$ cat src/rtl/vid_timing_pkg.sv
// Shared types and helpers for the video timing measurement block.
//   axis_state_e : per-axis FSM state (IDLE, SYNC, BACK, ACTIVE, FRONT)
//   sat_inc      : increment that sticks at a caller-supplied maximum
package vid_timing_pkg;

    typedef enum logic [2:0] {
        ST_IDLE,
        ST_SYNC,
        ST_BACK,
        ST_ACTIVE,
        ST_FRONT
    } axis_state_e;

    function automatic logic [31:0] sat_inc(input logic [31:0] value, input logic [31:0] max_value);
        return (value >= max_value) ? max_value : value + 32'd1;
    endfunction

endpackage

$ cat src/rtl/vid_axis_measure.sv
// One measurement axis: sync/back/active/front FSM, four saturating counters
// and the registered result set with its one-cycle strobe.
// Ports:
//   clk_i, rst_ni        clock, async active-low reset
//   tick_i               advance enable (pixel tick or line tick)
//   edge_i               sync leading edge on this tick; closes the unit
//   sync_i               normalized sync level on this tick
//   active_i             "de" for this tick
//   strobe_o             one-cycle pulse, results below just updated
//   total_o, sync_len_o, active_o, front_o   results of the last closed unit
//
// State table
//   state     | meaning
//   IDLE      | unarmed, waiting for the first sync edge
//   SYNC      | inside the sync pulse
//   BACK      | after sync, no de yet
//   ACTIVE    | de seen and currently high
//   FRONT     | de has dropped, counting front porch
module vid_axis_measure
    import vid_timing_pkg::*;
#(
    parameter int NBITS   = 16,
    // When set, active_i describes the unit that ends at this tick (vertical
    // axis: "the line just closed had DE"), so on an edge it is folded into
    // the closing result rather than the new unit.
    parameter bit DE_LAGS = 1'b0
) (
    input  logic             clk_i,
    input  logic             rst_ni,
    input  logic             tick_i,
    input  logic             edge_i,
    input  logic             sync_i,
    input  logic             active_i,
    output logic             strobe_o,
    output logic [NBITS-1:0] total_o,
    output logic [NBITS-1:0] sync_len_o,
    output logic [NBITS-1:0] active_o,
    output logic [NBITS-1:0] front_o
);

    typedef logic [NBITS-1:0] cnt_t;

    localparam logic [31:0] CNT_MAX = 32'((64'd1 << NBITS) - 64'd1);

    function automatic cnt_t inc(input cnt_t v);
        return cnt_t'(sat_inc(32'(v), CNT_MAX));
    endfunction

    axis_state_e state_q, state_d, state_nxt;
    cnt_t        total_q, total_d;
    cnt_t        sync_q, sync_d;
    cnt_t        act_q, act_d;
    cnt_t        front_q, front_d;
    cnt_t        act_step, front_step;
    logic        strobe_q, strobe_d;
    cnt_t        out_total_q, out_total_d;
    cnt_t        out_sync_q, out_sync_d;
    cnt_t        out_act_q, out_act_d;
    cnt_t        out_front_q, out_front_d;

    always_comb begin
        case (state_q)
            ST_SYNC:            state_nxt = sync_i ? ST_SYNC : (active_i ? ST_ACTIVE : ST_BACK);
            ST_BACK:            state_nxt = active_i ? ST_ACTIVE : ST_BACK;
            ST_ACTIVE, ST_FRONT: state_nxt = active_i ? ST_ACTIVE : ST_FRONT;
            default:            state_nxt = ST_IDLE;
        endcase

        // A tick is attributed to the state it leads into; re-entering ACTIVE
        // from FRONT discards the porch seen so far.
        act_step = active_i ? inc(act_q) : act_q;
        if (state_nxt == ST_FRONT) begin
            front_step = inc(front_q);
        end else if (state_q == ST_FRONT) begin
            front_step = '0;
        end else begin
            front_step = front_q;
        end

        state_d     = state_q;
        total_d     = total_q;
        sync_d      = sync_q;
        act_d       = act_q;
        front_d     = front_q;
        strobe_d    = 1'b0;
        out_total_d = out_total_q;
        out_sync_d  = out_sync_q;
        out_act_d   = out_act_q;
        out_front_d = out_front_q;

        if (tick_i && edge_i) begin
            // First edge after reset only arms the axis.
            if (state_q != ST_IDLE) begin
                strobe_d    = 1'b1;
                out_total_d = total_q;
                out_sync_d  = sync_q;
                out_act_d   = DE_LAGS ? act_step : act_q;
                out_front_d = DE_LAGS ? front_step : front_q;
            end
            state_d = ST_SYNC;
            total_d = cnt_t'(1);
            sync_d  = cnt_t'(1);
            act_d   = (!DE_LAGS && active_i) ? cnt_t'(1) : '0;
            front_d = '0;
        end else if (tick_i && state_q != ST_IDLE) begin
            state_d = state_nxt;
            total_d = inc(total_q);
            if (state_nxt == ST_SYNC) begin
                sync_d = inc(sync_q);
            end
            act_d   = act_step;
            front_d = front_step;
        end
    end

    always_ff @(posedge clk_i or negedge rst_ni) begin
        if (!rst_ni) begin
            state_q     <= ST_IDLE;
            total_q     <= '0;
            sync_q      <= '0;
            act_q       <= '0;
            front_q     <= '0;
            strobe_q    <= 1'b0;
            out_total_q <= '0;
            out_sync_q  <= '0;
            out_act_q   <= '0;
            out_front_q <= '0;
        end else begin
            state_q     <= state_d;
            total_q     <= total_d;
            sync_q      <= sync_d;
            act_q       <= act_d;
            front_q     <= front_d;
            strobe_q    <= strobe_d;
            out_total_q <= out_total_d;
            out_sync_q  <= out_sync_d;
            out_act_q   <= out_act_d;
            out_front_q <= out_front_d;
        end
    end

    assign strobe_o   = strobe_q;
    assign total_o    = out_total_q;
    assign sync_len_o = out_sync_q;
    assign active_o   = out_act_q;
    assign front_o    = out_front_q;

endmodule

$ cat src/rtl/vid_timing_measure.sv
// Raw video sync timing measurement in the pixel clock domain.
// Ports:
//   i_clk, i_reset_n       pixel clock, async active-low reset
//   i_pix_valid            pixel enable; inputs sampled only when high
//   i_hsync, i_vsync, i_de sync inputs (polarity set by HS_POL/VS_POL) and DE
//   o_hv + o_htotal/o_hsync/o_hactive/o_hfront   per-line results and strobe
//   o_vv + o_vtotal/o_vsync/o_vactive/o_vfront   per-frame results and strobe
module vid_timing_measure
    import vid_timing_pkg::*;
#(
    parameter int   NBITS  = 16,
    parameter logic HS_POL = 1'b1,
    parameter logic VS_POL = 1'b1
) (
    input  logic             i_clk,
    input  logic             i_reset_n,
    input  logic             i_pix_valid,
    input  logic             i_hsync,
    input  logic             i_vsync,
    input  logic             i_de,
    output logic             o_hv,
    output logic [NBITS-1:0] o_htotal,
    output logic [NBITS-1:0] o_hsync,
    output logic [NBITS-1:0] o_hactive,
    output logic [NBITS-1:0] o_hfront,
    output logic             o_vv,
    output logic [NBITS-1:0] o_vtotal,
    output logic [NBITS-1:0] o_vsync,
    output logic [NBITS-1:0] o_vactive,
    output logic [NBITS-1:0] o_vfront
);

    // Reset asserts asynchronously and is released on the clock.
    logic [1:0] rst_sync_q;
    logic       rst_n_int;

    always_ff @(posedge i_clk or negedge i_reset_n) begin
        if (!i_reset_n) begin
            rst_sync_q <= '0;
        end else begin
            rst_sync_q <= {rst_sync_q[0], 1'b1};
        end
    end

    assign rst_n_int = rst_sync_q[1];

    logic hs, vs;
    logic hs_prev_q, vs_line_q, line_de_q;
    logic h_edge, v_edge;

    assign hs = (i_hsync == HS_POL);
    assign vs = (i_vsync == VS_POL);

    // The vertical axis runs on line ticks: vsync is compared against its
    // value at the previous line start.
    assign h_edge = i_pix_valid & hs & ~hs_prev_q;
    assign v_edge = h_edge & vs & ~vs_line_q;

    always_ff @(posedge i_clk or negedge rst_n_int) begin
        if (!rst_n_int) begin
            hs_prev_q <= 1'b0;
            vs_line_q <= 1'b0;
            line_de_q <= 1'b0;
        end else if (i_pix_valid) begin
            hs_prev_q <= hs;
            if (h_edge) begin
                vs_line_q <= vs;
                // The edge pixel already belongs to the new line.
                line_de_q <= i_de;
            end else if (i_de) begin
                line_de_q <= 1'b1;
            end
        end
    end

    vid_axis_measure #(
        .NBITS   (NBITS),
        .DE_LAGS (1'b0)
    ) u_h_axis (
        .clk_i      (i_clk),
        .rst_ni     (rst_n_int),
        .tick_i     (i_pix_valid),
        .edge_i     (h_edge),
        .sync_i     (hs),
        .active_i   (i_de),
        .strobe_o   (o_hv),
        .total_o    (o_htotal),
        .sync_len_o (o_hsync),
        .active_o   (o_hactive),
        .front_o    (o_hfront)
    );

    vid_axis_measure #(
        .NBITS   (NBITS),
        .DE_LAGS (1'b1)
    ) u_v_axis (
        .clk_i      (i_clk),
        .rst_ni     (rst_n_int),
        .tick_i     (h_edge),
        .edge_i     (v_edge),
        .sync_i     (vs),
        .active_i   (line_de_q),
        .strobe_o   (o_vv),
        .total_o    (o_vtotal),
        .sync_len_o (o_vsync),
        .active_o   (o_vactive),
        .front_o    (o_vfront)
    );

endmodule

$ cat config.mk
export PLATFORM = ihp-sg13g2
export DESIGN_NAME = vid_timing_measure
export DESIGN_NICKNAME = d
export VERILOG_FILES = /design/src/rtl/vid_timing_pkg.sv /design/src/rtl/vid_axis_measure.sv /design/src/rtl/vid_timing_measure.sv
export SDC_FILE = /design/constraint.sdc
export NUM_CORES = 1
export LEC_CHECK = 0
export ABC_AREA = 1
export ABC_CLOCK_PERIOD_IN_PS = 6600
export BUFFER_PORTS_ARGS = -buffer_cell sg13g2_buf_4
export CAP_MARGIN = 20
export CORE_MARGIN = 20
export CORE_UTILIZATION = 45
export CTS_BUF_LIST = sg13g2_buf_4 sg13g2_buf_8
export DETAILED_ROUTE_END_ITERATION = 7
export GPL_TIMING_DRIVEN = 0
export HOLD_SLACK_MARGIN = 0.15
export PLACE_DENSITY_LB_ADDON = 0.1
export SETUP_SLACK_MARGIN = 0.5
export SLEW_MARGIN = 20
export SYNTH_ARGS = -nofsm -noshare
export SYNTH_HDL_FRONTEND = slang
export SYNTH_HIERARCHICAL = 1
export SYNTH_SLANG_ARGS = --single-unit
$ cat constraint.sdc
create_clock -name i_clk -period 6.6 [get_ports i_clk]
set_clock_uncertainty 0.2 [all_clocks]
set_input_delay 1.32 -clock i_clk [delete_from_list [all_inputs] [get_ports i_clk]]
set_output_delay 1.32 -clock i_clk [all_outputs]
set_load 0.03 [all_outputs]
==> metrics.md, run 1 <==
| Metric | Value |
|---|---|
| Setup violators final | 0 |
| Via/cell ratio | 5.729 |
| Placeable Area | 0.05269 mm2 |
| Sink Count | 269 |
| Initial antenna violation count | 0 |
| Combinational Power Share | 25.8% |
| DR pass1 iterations | 4 |
| Setup crit start kind | input port |
| Setup bufs post-CTS | 0 |
| Worst Hold End | u_v_axis/active_o[10] |
| Vias in the first global route | 12,012 |
| PostCTS Resize Cnt | 0 |
| Area added between synthesis and finish | 30.13% |
| Final Cell Area | 0.03166 mm2 |
| Register bit count reported by yosys | 269 |
| Yosys warns | 5 |
| Top-Level Pins | 136 |
| Congestion Overflow GR | 0 |
| Hold-critical path depth | 1 |
| CTS tree | built |
| Vias | 11,349 |
| TritonCTS buffer count | 43 |
| Tapcells | 0 |
| Wire length per cell | 25.20 um |
| Clk pwr share | 19.1% |
| N_diodes | 0 |
| Setup slack, reg-to-reg | 3.58 ns |
| VDD IR-drop max | 2596 uV |
| Cells on worst reg2reg path | 13 |
| 1st-iter DRT viols | 569 |
| Dpl hpwl | 36,110 um |
| H-Tree Depth | 3 |
| Rows | 60 |
| Latest clock arrival within the worst-skew pair | 0.29 ns |
| Post-synthesis cell count | 1,483 |
| Seq/Total Area, Yosys | 54.17% |
| Worst-path cell chain | buf_4 -> nand2_2 -> nor2b_2 -> nand2_1 -> a21oi_1 -> buf_1 -> buf_1 -> buf_1 -> buf_1 -> buf_1 -> nor2_1 -> a21oi_1 -> dlygate4sd3_1 |
| RR Startpoint | hs_prev_q |
| Final hold slack | 0.1413 ns |
| Commonest non-fill, non-tap cells in the layout | nand2_1, dfrbpq_1, dlygate4sd3_1, buf_4, buf_1 |
| DRC | 0 |
| P_sw | 1.176 mW |
| Hold Fails Final Rpt | 0 |
| Setup CP Type | input port to flip-flop |
| Maximum number of pins on one net before global-route repair | 9 |
| Die Area | 0.07426 mm2 |
| Root Driver | buf_8 |
| Final wirelength | 49,910 um |
| Sw Ratio | 23.16% |
| Total Routing Usage GR | 8.924% |
| Initial Utilization | 46.17% |
| Clock Path Buffers | 3 |
| Critical Path RT | 6.57 ns |
| Max-fanout violation count | 0 |
| Fin cells | 1,981 |
| Slowest stage cell, crit path | dlygate4sd3_1 |
| Outcome | complete, no violations |
| DP Area | 0.02699 mm2 |
| Share of layout cells above drive strength 1 | 18.48% |
| Reg2reg end | u_h_axis/sync_len_o[9] |
| Slew Limit Headroom | 86.17% |
| MaxCap Viol Count | 0 |
| Fmax | 280.6 MHz |
| Pleak | 1556 nW |
| Final ANT Viol Nets | 0 |
| Clock slew at reported path FFs | 0.03 ns |
| Worst-path fanout max | 8 |
| IO Port Bufs | 135 |
| Routability Congestion | 0.5016 |
| Slew Limit Fails | 0 |
| Final period util | 54.00% |
| Commonest non-fill, non-tap cell in the layout | nand2_1 |
| Most common cell on crit path | buf_1 |
| Worst Setup SP | i_pix_valid |
| CP Data Arrival Time | 3.53 ns |
| Hold Crit Class | flip-flop to flip-flop |
| Global-route wire length before repair | 80,010 um |
| Layout Nets | 1,980 |
| Pwr/cell area | 160.3 mW/mm2 |
| Die X | 272.5 um |
| Worst slew pin tran | 0.3469 ns |
| Inst Count DP | 1,715 |
| Die height | 272.5 um |
| RSZ-0062 raised after global routing | no |
| HP Start | u_v_axis/active_o[10] |
| Synth Area per Inst | 16.40 um2 |
| Cell Int Power | 3.899 mW |
| Synth cell types | 33 |
| Critical Path End Type | flip-flop |
| Cell Area, Synth | 0.02433 mm2 |
| Max incr delay on CP | 0.37 ns |
| Sequential share of power | 55.1% |
| Mapped Nets | 1,489 |
| Final min period | 3.564 ns |
[critical path: cells and delay by family]
family,cells,cell delay (ns)
AO/OA/AOI/OAI,2,0.18
buffers and inverters,7,1.46
AND/OR/NAND/NOR,4,0.55
[area by class of cell]
type                            count  area, um2
Fill cell                        2739      21030
Sequential cell                   269      13180
Multi-Input combinational cell   1028       9771
Timing Repair Buffer              446       6158
Clock buffer                       49       1156
Buffer                             61      685.8
Inverter                          124      685.8
Clock inverter                      3      16.33
Tie cell                            1      7.258
[per-stage QoR]
stage | total power [mW] | TNS, ns | worst slack, ns | util (%)
after detailed placement | 3.815 | 0 | 2.842 | 51.23
final | 5.076 | 0 | 3.036 | 60.08
after global routing | 5.284 | 0 | 2.880 | 60.08
after CTS | 5.093 | 0 | 3.056 | 60.08
after global placement | 3.823 | -97.78 | -0.5017 | 49.89
after floorplan | 3.414 | 0 | 1.542 | -
[Yosys cell counts, drive strengths merged]
| cell type | count | area [um2] |
|---|---|---|
| nand2 | 508 | 4155 |
| a21o | 2 | 25.40 |
| nand4 | 10 | 108.9 |
| o21ai | 68 | 616.9 |
| dfrbpq | 269 | 13180 |
| nand3 | 55 | 499.0 |
| tiehi | 1 | 7.258 |
| mux2 | 56 | 1018 |
| a22oi | 7 | 75.94 |
| nand2b | 13 | 117.9 |
| a21oi | 92 | 834.6 |
| inv | 124 | 685.8 |
| nor2b | 4 | 39.92 |
| a221oi | 2 | 29.03 |
| nor4 | 4 | 43.55 |
| and3 | 1 | 12.70 |
| and2 | 1 | 9.072 |
| buf | 60 | 671.3 |
| nor2 | 110 | 849.1 |
| xnor2 | 67 | 972.5 |
| nor3 | 28 | 362.9 |
| dlygate4sd2 | 1 | 14.52 |
[power by group through the flow]
stage | logic, mW | registers [mW] | clock network [mW]
finish | 1.31 | 2.80 | 0.967
global route | 1.42 | 2.83 | 1.04
CTS | 1.32 | 2.79 | 0.978
detailed placement | 0.981 | 2.83 | 0
global placement | 0.924 | 2.90 | 0
floorplan | 0.388 | 3.03 | 0
[metal layers]
metal   global-route usage, %  vias up  wire length, um
Metal3                  13.44      166            20870
Metal1                      -     5960                -
Metal5                      0        -                0
Metal2                  23.17     5223            28090
Metal4                0.09314        0              956
[cell families after synthesis]
kind of cell | after synthesis | synth area share (%)
compound gates | 171 | 6.503
xor+xnor | 67 | 3.998
other cells | 1 | 0.02983
flops | 269 | 54.17
buf+inv | 185 | 5.638
simple gates | 734 | 25.48
mux | 56 | 4.184
[worst max path at each step]
stage,to,slack [ns],cells past startpoint
final,u_h_axis/sync_len_o[9],3.04,13
after global routing,u_h_axis/sync_len_o[9],2.88,13
after CTS,u_h_axis/sync_len_o[9],3.06,13
after detailed placement,u_v_axis/sync_q[4],2.84,17
after global placement,u_v_axis/total_o[6],-0.50,0
after floorplan,hs_prev_q,1.54,0
[flip-flops by register name (all words and copies together), names as in the netlist]
name / count
u_v_axis/total_o: 16
u_h_axis/total_o: 16
vs_line_q: 1
u_h_axis/front_o: 16
u_h_axis/active_o: 16
u_h_axis/act_q: 16
u_v_axis/front_o: 16
u_v_axis/act_q: 16
u_v_axis/sync_len_o: 16
line_de_q: 1
u_v_axis/strobe_o: 1
u_h_axis/front_q: 16
u_h_axis/strobe_o: 1
u_v_axis/total_q: 16
rst_sync_q: 2
u_v_axis/front_q: 16
u_h_axis/state_q: 3
u_v_axis/sync_q: 16
hs_prev_q: 1
u_v_axis/active_o: 16
u_h_axis/total_q: 16
u_h_axis/sync_len_o: 16
u_v_axis/state_q: 3
u_h_axis/sync_q: 16
[timing repair]
action                                  4_1_cts  5_1_grt
endpoints found under the setup margin        0        0
endpoints found under the hold margin       204        0
hold buffers                                214        0
Note: power is estimated with default switching activity, not from simulation.
==> run 2: changes to the inputs <==
Settings changed: ABC_CLOCK_PERIOD_IN_PS 6600 to 3100.
Clock period 6.6 ns to 3.1 ns, I/O delays scaled along.
==> metrics.md, run 2 (synthesis results as in run 1) <==
| Metric | Value |
|---|---|
| Metal3 Wirelength | 20,960 um |
| Slowest stage cell, crit path | buf_1 |
| Pleak | 1549 nW |
| Commonest non-fill, non-tap cells in the layout | nand2_1, dfrbpq_1, dlygate4sd3_1, buf_4, buf_1 |
| MaxCap Viol Count | 0 |
| Total Routing Usage GR | 8.945% |
| Fin cells | 1,993 |
| Fin Setup TNS | 0 ns |
| Maximum number of pins on one net before global-route repair | 9 |
| Worst-path cell chain | buf_4 -> nand2_2 -> nor2b_2 -> buf_1 -> nand2_2 -> inv_1 -> nor2_1 -> inv_1 -> nand2_1 -> nor2b_1 -> nand2_1 -> inv_1 -> buf_1 -> buf_1 -> nand2_1 -> nand2_1 |
| Pwr/cell area | 339.3 mW/mm2 |
| Root Driver | buf_8 |
| Setup crit start kind | input port |
| Global-route wire length before repair | 80,090 um |
| CP Data Arrival Time | 2.42 ns |
| Congestion Overflow GR | 0 |
| Critical Path RT | 3.07 ns |
| DR pass1 iterations | 4 |
| Vias in the first global route | 11,995 |
| VDD IR-drop max | 10,340 uV |
| Slew Limit Fails | 0 |
| Final wirelength | 50,150 um |
| Clock Path Buffers | 3 |
| Die X | 272.5 um |
| Worst Path Buf+Inv | 7 |
| Outcome | complete, no violations |
| RSZ-0062 raised after global routing | no |
| Setup violators final | 0 |
| Layout Nets | 1,994 |
| DRC | 0 |
| Vias | 11,384 |
| Hold Fails Final Rpt | 0 |
| Setup CP Type | input port to flip-flop |
| HP Start | u_v_axis/active_o[15] |
| Latest clock arrival within the worst-skew pair | 0.29 ns |
| Area added between synthesis and finish | 30.85% |
| Rows | 60 |
| WL Metal2 | 28,370 um |
| 1st-iter DRT viols | 556 |
| Hold Crit Class | flip-flop to flip-flop |
| IO Port Bufs | 135 |
| Family with the most delay on the worst path | simple AND/OR/NAND/NOR gates |
| Top-Level Pins | 136 |
| Worst Setup SP | i_pix_valid |
| Clock slew at reported path FFs | 0.03 ns |
| Routability Congestion | 0.4974 |
| Final min period | 2.449 ns |
| RR Startpoint | u_v_axis/total_q[1] |
| CTS tree | built |
| Slew Limit Headroom | 85.32% |
| Critical Path End Type | flip-flop |
| Max incr delay on CP | 0.19 ns |
| Die Area | 0.07426 mm2 |
| Metal4 WL | 799 um |
| Share of layout cells above drive strength 1 | 18.92% |
| Final ANT Viol Nets | 0 |
| Top layer in use | Metal5 |
| Placeable Area | 0.05269 mm2 |
| Worst slew pin tran | 0.3680 ns |
| Worst-path fanout max | 8 |
| H-Tree Depth | 3 |
| TritonCTS buffer count | 43 |
| Dpl hpwl | 36,030 um |
| Wire length per cell | 25.17 um |
| Most common cell on crit path | nand2_1 |
| Initial Utilization | 46.17% |
| Tapcells | 0 |
| Initial antenna violation count | 0 |
| Commonest non-fill, non-tap cell in the layout | nand2_1 |
| Final period util | 79.00% |
| Die height | 272.5 um |
| N_diodes | 0 |
| Via/cell ratio | 5.712 |
| Inst Count DP | 1,717 |
| Fmax | 408.3 MHz |
| Max-fanout violation count | 0 |
| Sink Count | 269 |
run 2: tightest hold or removal path: stages (launching register included):
cell and delay (ns):
dfrbpq_1 0.20, nor2_1 0.07, a21oi_1 0.03
run 2: through the flow:
stage / utilization, % / worst slack, ns / power [mW] / hold WS, ns / cell area (um2)
5_1_grt: 60.41 / 0.4959 / 11.25 / 0.1528 / 31830
3_5_place_dp: 51.26 / 0.05776 / 8.115 / -0.01015 / 27010
6_report: 60.41 / 0.6509 / 10.80 / 0.1401 / 31830
3_3_place_gp: 49.89 / -0.8339 / 8.076 / -0.01223 / 26290
2_1_floorplan: - / 0.2489 / 7.229 / -0.01643 / 24330
4_1_cts: 60.23 / 0.5555 / 10.85 / 0.1501 / 31730
run 2: final timing paths:
path / to / depth (start not counted) / slack (ns)
worst max-delay path: u_h_axis/sync_q[12] / 16 / 0.65
worst min-delay path: u_v_axis/active_o[15] / 2 / 0.14
worst max register to register: u_v_axis/total_q[11] / 18 / 0.73
worst min register to register: u_v_axis/active_o[15] / 2 / 0.14
max in group asynchronous: u_h_axis/strobe_o / 5 / 1.36
min in group asynchronous: rst_sync_q[1] / 1 / 0.31
run 2: layer usage:
| layer | track usage [%] | vias to the layer above |
|---|---|---|
| Metal1 | - | 5980 |
| Metal2 | 23.24 | 5242 |
| Metal3 | 13.51 | 160 |
| Metal4 | 0.04075 | 2 |
| Metal5 | 0 | - |
run 2: layout make-up:
type / instances / area (um2)
fillers: 2721 / 20860
flip-flops and latches: 269 / 13180
multi-input cells: 1028 / 9778
repair buffers: 460 / 6312
clock buffers: 50 / 1179
inverters: 124 / 689.5
plain buffers: 61 / 685.8
tie cells: 1 / 7.258
run 2: repair_timing:
item / 4_1_cts / 5_1_grt
hold buffers: 217 / 0
setup endpoints to repair: 8 / 41
pin swaps: 0 / 3
setup buffers: 0 / 9
resized for setup: 2 / 4
endpoints found under the hold margin: 203 / 0
run 2: where the power goes:
group | internal (mW) | total [mW] | switching (mW)
combinational | 1.44 | 2.76 | 1.31
sequential | 5.67 | 5.95 | 0.286
clock | 1.19 | 2.09 | 0.901
total | 8.30 | 10.8 | 2.50
==> run 3: changes to the inputs <==
Settings changed: ABC_AREA 1 to 0, ABC_CLOCK_PERIOD_IN_PS 3100 to 2500.
Clock period 3.1 ns to 2.5 ns, I/O delays scaled along.
==> metrics.md, run 3 <==
| Metric | Value |
|---|---|
| Pwr/cell area | 327.3 mW/mm2 |
| Family with the most delay on the worst path | buffers and inverters |
| Hold-critical path depth | 2 |
| Dpl hpwl | 39,040 um |
| Setup slack, reg-to-reg | 0.59 ns |
| Initial Utilization | 46.21% |
| Max-fanout violation count | 0 |
| Synth top area share | 54.13% |
| Root Driver | buf_8 |
| Post-synthesis cell count | 1,400 |
| Slew Limit Headroom | 83.35% |
| Pleak | 1544 nW |
| Most frequent cell after synthesis | dfrbpq_1 |
| Final ANT Viol Nets | 0 |
| WL Metal2 | 28,760 um |
| Power Total | 10.36 mW |
| Total Routing Usage GR | 9.505% |
| Layout Nets | 1,896 |
| Top-Level Pins | 136 |
| CP Data Arrival Time | 1.88 ns |
| Via/cell ratio | 6.458 |
| Most common cell on crit path | buf_4 |
| Latest clock arrival within the worst-skew pair | 0.29 ns |
| Commonest non-fill, non-tap cell in the layout | dfrbpq_1 |
| Wire length per cell | 28.58 um |
| Critical Path RT | 2.44 ns |
| Commonest non-fill, non-tap cells in the layout | dfrbpq_1, o21ai_1, dlygate4sd3_1, buf_4, buf_1 |
| Final period util | 77.64% |
| Metal4 WL | 1809 um |
| Clock slew at reported path FFs | 0.03 ns |
| Die X | 272.6 um |
| Fmax | 515.2 MHz |
| Initial antenna violation count | 0 |
| Most common flop cell mapped by yosys | dfrbpq_1 |
| Congestion Overflow GR | 0 |
| DR pass1 iterations | 4 |
| Reg2reg end | u_v_axis/total_q[11] |
| Seq/Total Area, Yosys | 54.13% |
| Final worst setup slack | 0.5590 ns |
| Sink Count | 269 |
| H-Tree Depth | 3 |
| Place WS | -0.3794 ns |
| Synth Area per Inst | 17.39 um2 |
| N_diodes | 0 |
| Worst-path fanout max | 8 |
| Worst-path cell chain | buf_4 -> nand3b_1 -> buf_4 -> nor3_2 -> and2_1 -> buf_4 -> buf_8 -> nand2b_1 -> buf_4 -> buf_4 -> buf_8 -> buf_2 -> buf_8 -> o21ai_1 |
| Setup crit start kind | input port |
| Global-route wire length before repair | 84,560 um |
| Critical Path End Type | flip-flop |
| Share of layout cells above drive strength 1 | 16.15% |
| Mapped Nets | 1,406 |
| Vias in the first global route | 12,570 |
| RSZ-0062 raised after global routing | no |
| IO Port Bufs | 135 |
| Maximum number of pins on one net before global-route repair | 9 |
| Outcome | complete, no violations |
| Die Area | 0.07431 mm2 |
| TritonCTS buffer count | 43 |
| DRC | 0 |
| Area leader, netlist | dfrbpq_1 |
| Register bit count reported by yosys | 269 |
| VDD IR-drop max | 6391 uV |
| Slew Limit Fails | 0 |
| Final Cell Area | 0.03165 mm2 |
| Worst slew pin tran | 0.4174 ns |
| HP Start | u_v_axis/sync_q[12] |
| Hold Crit Class | flip-flop to flip-flop |
| Final min period | 1.941 ns |
| Yosys warns | 5 |
| Area added between synthesis and finish | 30.00% |
| Worst Path Buf+Inv | 9 |
| Area contributors post-synth | dfrbpq_1, o21ai_1, mux2_1, a21oi_1, nand2_1 |
| Clock Path Buffers | 3 |
| Metal3 Wirelength | 23,540 um |
| Hold Fails Final Rpt | 0 |
| MaxCap Viol Count | 0 |
| Setup violators final | 0 |
| CTS tree | built |
| Worst Hold End | u_v_axis/sync_len_o[12] |
| Setup CP Type | input port to flip-flop |
| Cell Area, Synth | 0.02435 mm2 |
| Synth cell types | 38 |
| Vias | 12,237 |
| 1st-iter DRT viols | 592 |
| Max incr delay on CP | 0.14 ns |
| Placeable Area | 0.05269 mm2 |
| RR Startpoint | u_v_axis/total_q[0] |
| Synth cell count leaders | dfrbpq_1, o21ai_1, a21oi_1 |
| Die height | 272.6 um |
| Tapcells | 0 |
| Routability Congestion | 0.4990 |
| DP Area | 0.02711 mm2 |
| Rows | 60 |
| Slowest stage cell, crit path | nor3_2 |
| Cells on worst reg2reg path | 8 |
| Final wirelength | 54,160 um |
## run 3: cell count changes after synthesis, moves of 19 or more
cell     change
nand2_1    -274
nand2_2    -128
o21ai_1    +120
xnor2_1     -63
inv_1       -38
nand4_1     +36
and2_1      +33
buf_2       +28
mux2_1      +27
nor3_1      +26
nor2_1      -25
a21oi_1     +21
a21o_1      +19
## run 3: layout make-up
| type | instances | area, um2 |
|---|---|---|
| fillers | 2761 | 21040 |
| flip-flops and latches | 269 | 13180 |
| multi-input cells | 939 | 9645 |
| repair buffers | 445 | 6044 |
| clock buffers | 50 | 1179 |
| plain buffers | 108 | 1141 |
| inverters | 83 | 453.6 |
| tie cells | 1 | 7.258 |
## run 3: how the worst max path moves through the flow
stage                      endpoint  slack (ns)  depth (start not counted)     startpoint
6_report        u_v_axis/total_o[2]        0.56                         14    i_pix_valid
5_1_grt         u_v_axis/total_o[2]        0.48                         14    i_pix_valid
4_1_cts        u_v_axis/total_o[12]        0.50                         15    i_pix_valid
3_5_place_dp    u_v_axis/front_o[1]       -0.38                         13        i_hsync
3_3_place_gp    u_h_axis/total_o[5]       -1.39                          0  rst_sync_q[1]
2_1_floorplan             hs_prev_q       -0.35                          0  rst_sync_q[1]
## run 3: report_power, final
group          internal [mW]  total, mW  switching [mW]
registers               6.27       6.44           0.165
clock network           1.47       2.58            1.11
logic                  0.670       1.34           0.670
total                   8.41       10.4            1.95
## run 3: metal layers
metal	up-vias	share of wire (%)	global-route usage [%]
Metal5	-	0.089	0
Metal4	4	3.3	0.1979
Metal3	302	43	14.75
Metal2	5797	53	24.04
Metal1	6134	-	-
## run 3: cells by family (layout without fill, tap and decap cells)
group | count (synthesis) | count (layout) | synth area share [%]
simple gates | 491 | 491 | 18.71
compound gates | 359 | 359 | 14.16
flops | 269 | 269 | 54.13
buf+inv | 191 | 686 | 6.424
mux | 83 | 83 | 6.193
xor+xnor | 6 | 6 | 0.3577
other cells | 1 | 1 | 0.02981
## run 3: tightest hold or removal path, cell delays in order (launching register included)
cell	delay [ns]
dfrbpq_1	0.19
inv_1	0.05
o21ai_1	0.06
## run 3: stage by stage
step                      utilization (%)  instances  hold WS [ns]  TNS (ns)
after floorplan                         -       1400      -0.01643    -93.74
after global placement              49.93       1535      -0.01556   -350.87
after detailed placement            51.46       1646      -0.01346    -17.75
after CTS                           59.52       1878        0.1504         0
after global routing                60.07       1895        0.1574         0
final                               60.07       1895        0.1395         0
## run 3: timing repair
action	CTS	global route
resized for setup	38	37
pin swaps	3	8
hold endpoints to repair	170	2
setup endpoints to repair	170	154
hold buffers	178	1
setup buffers	4	16
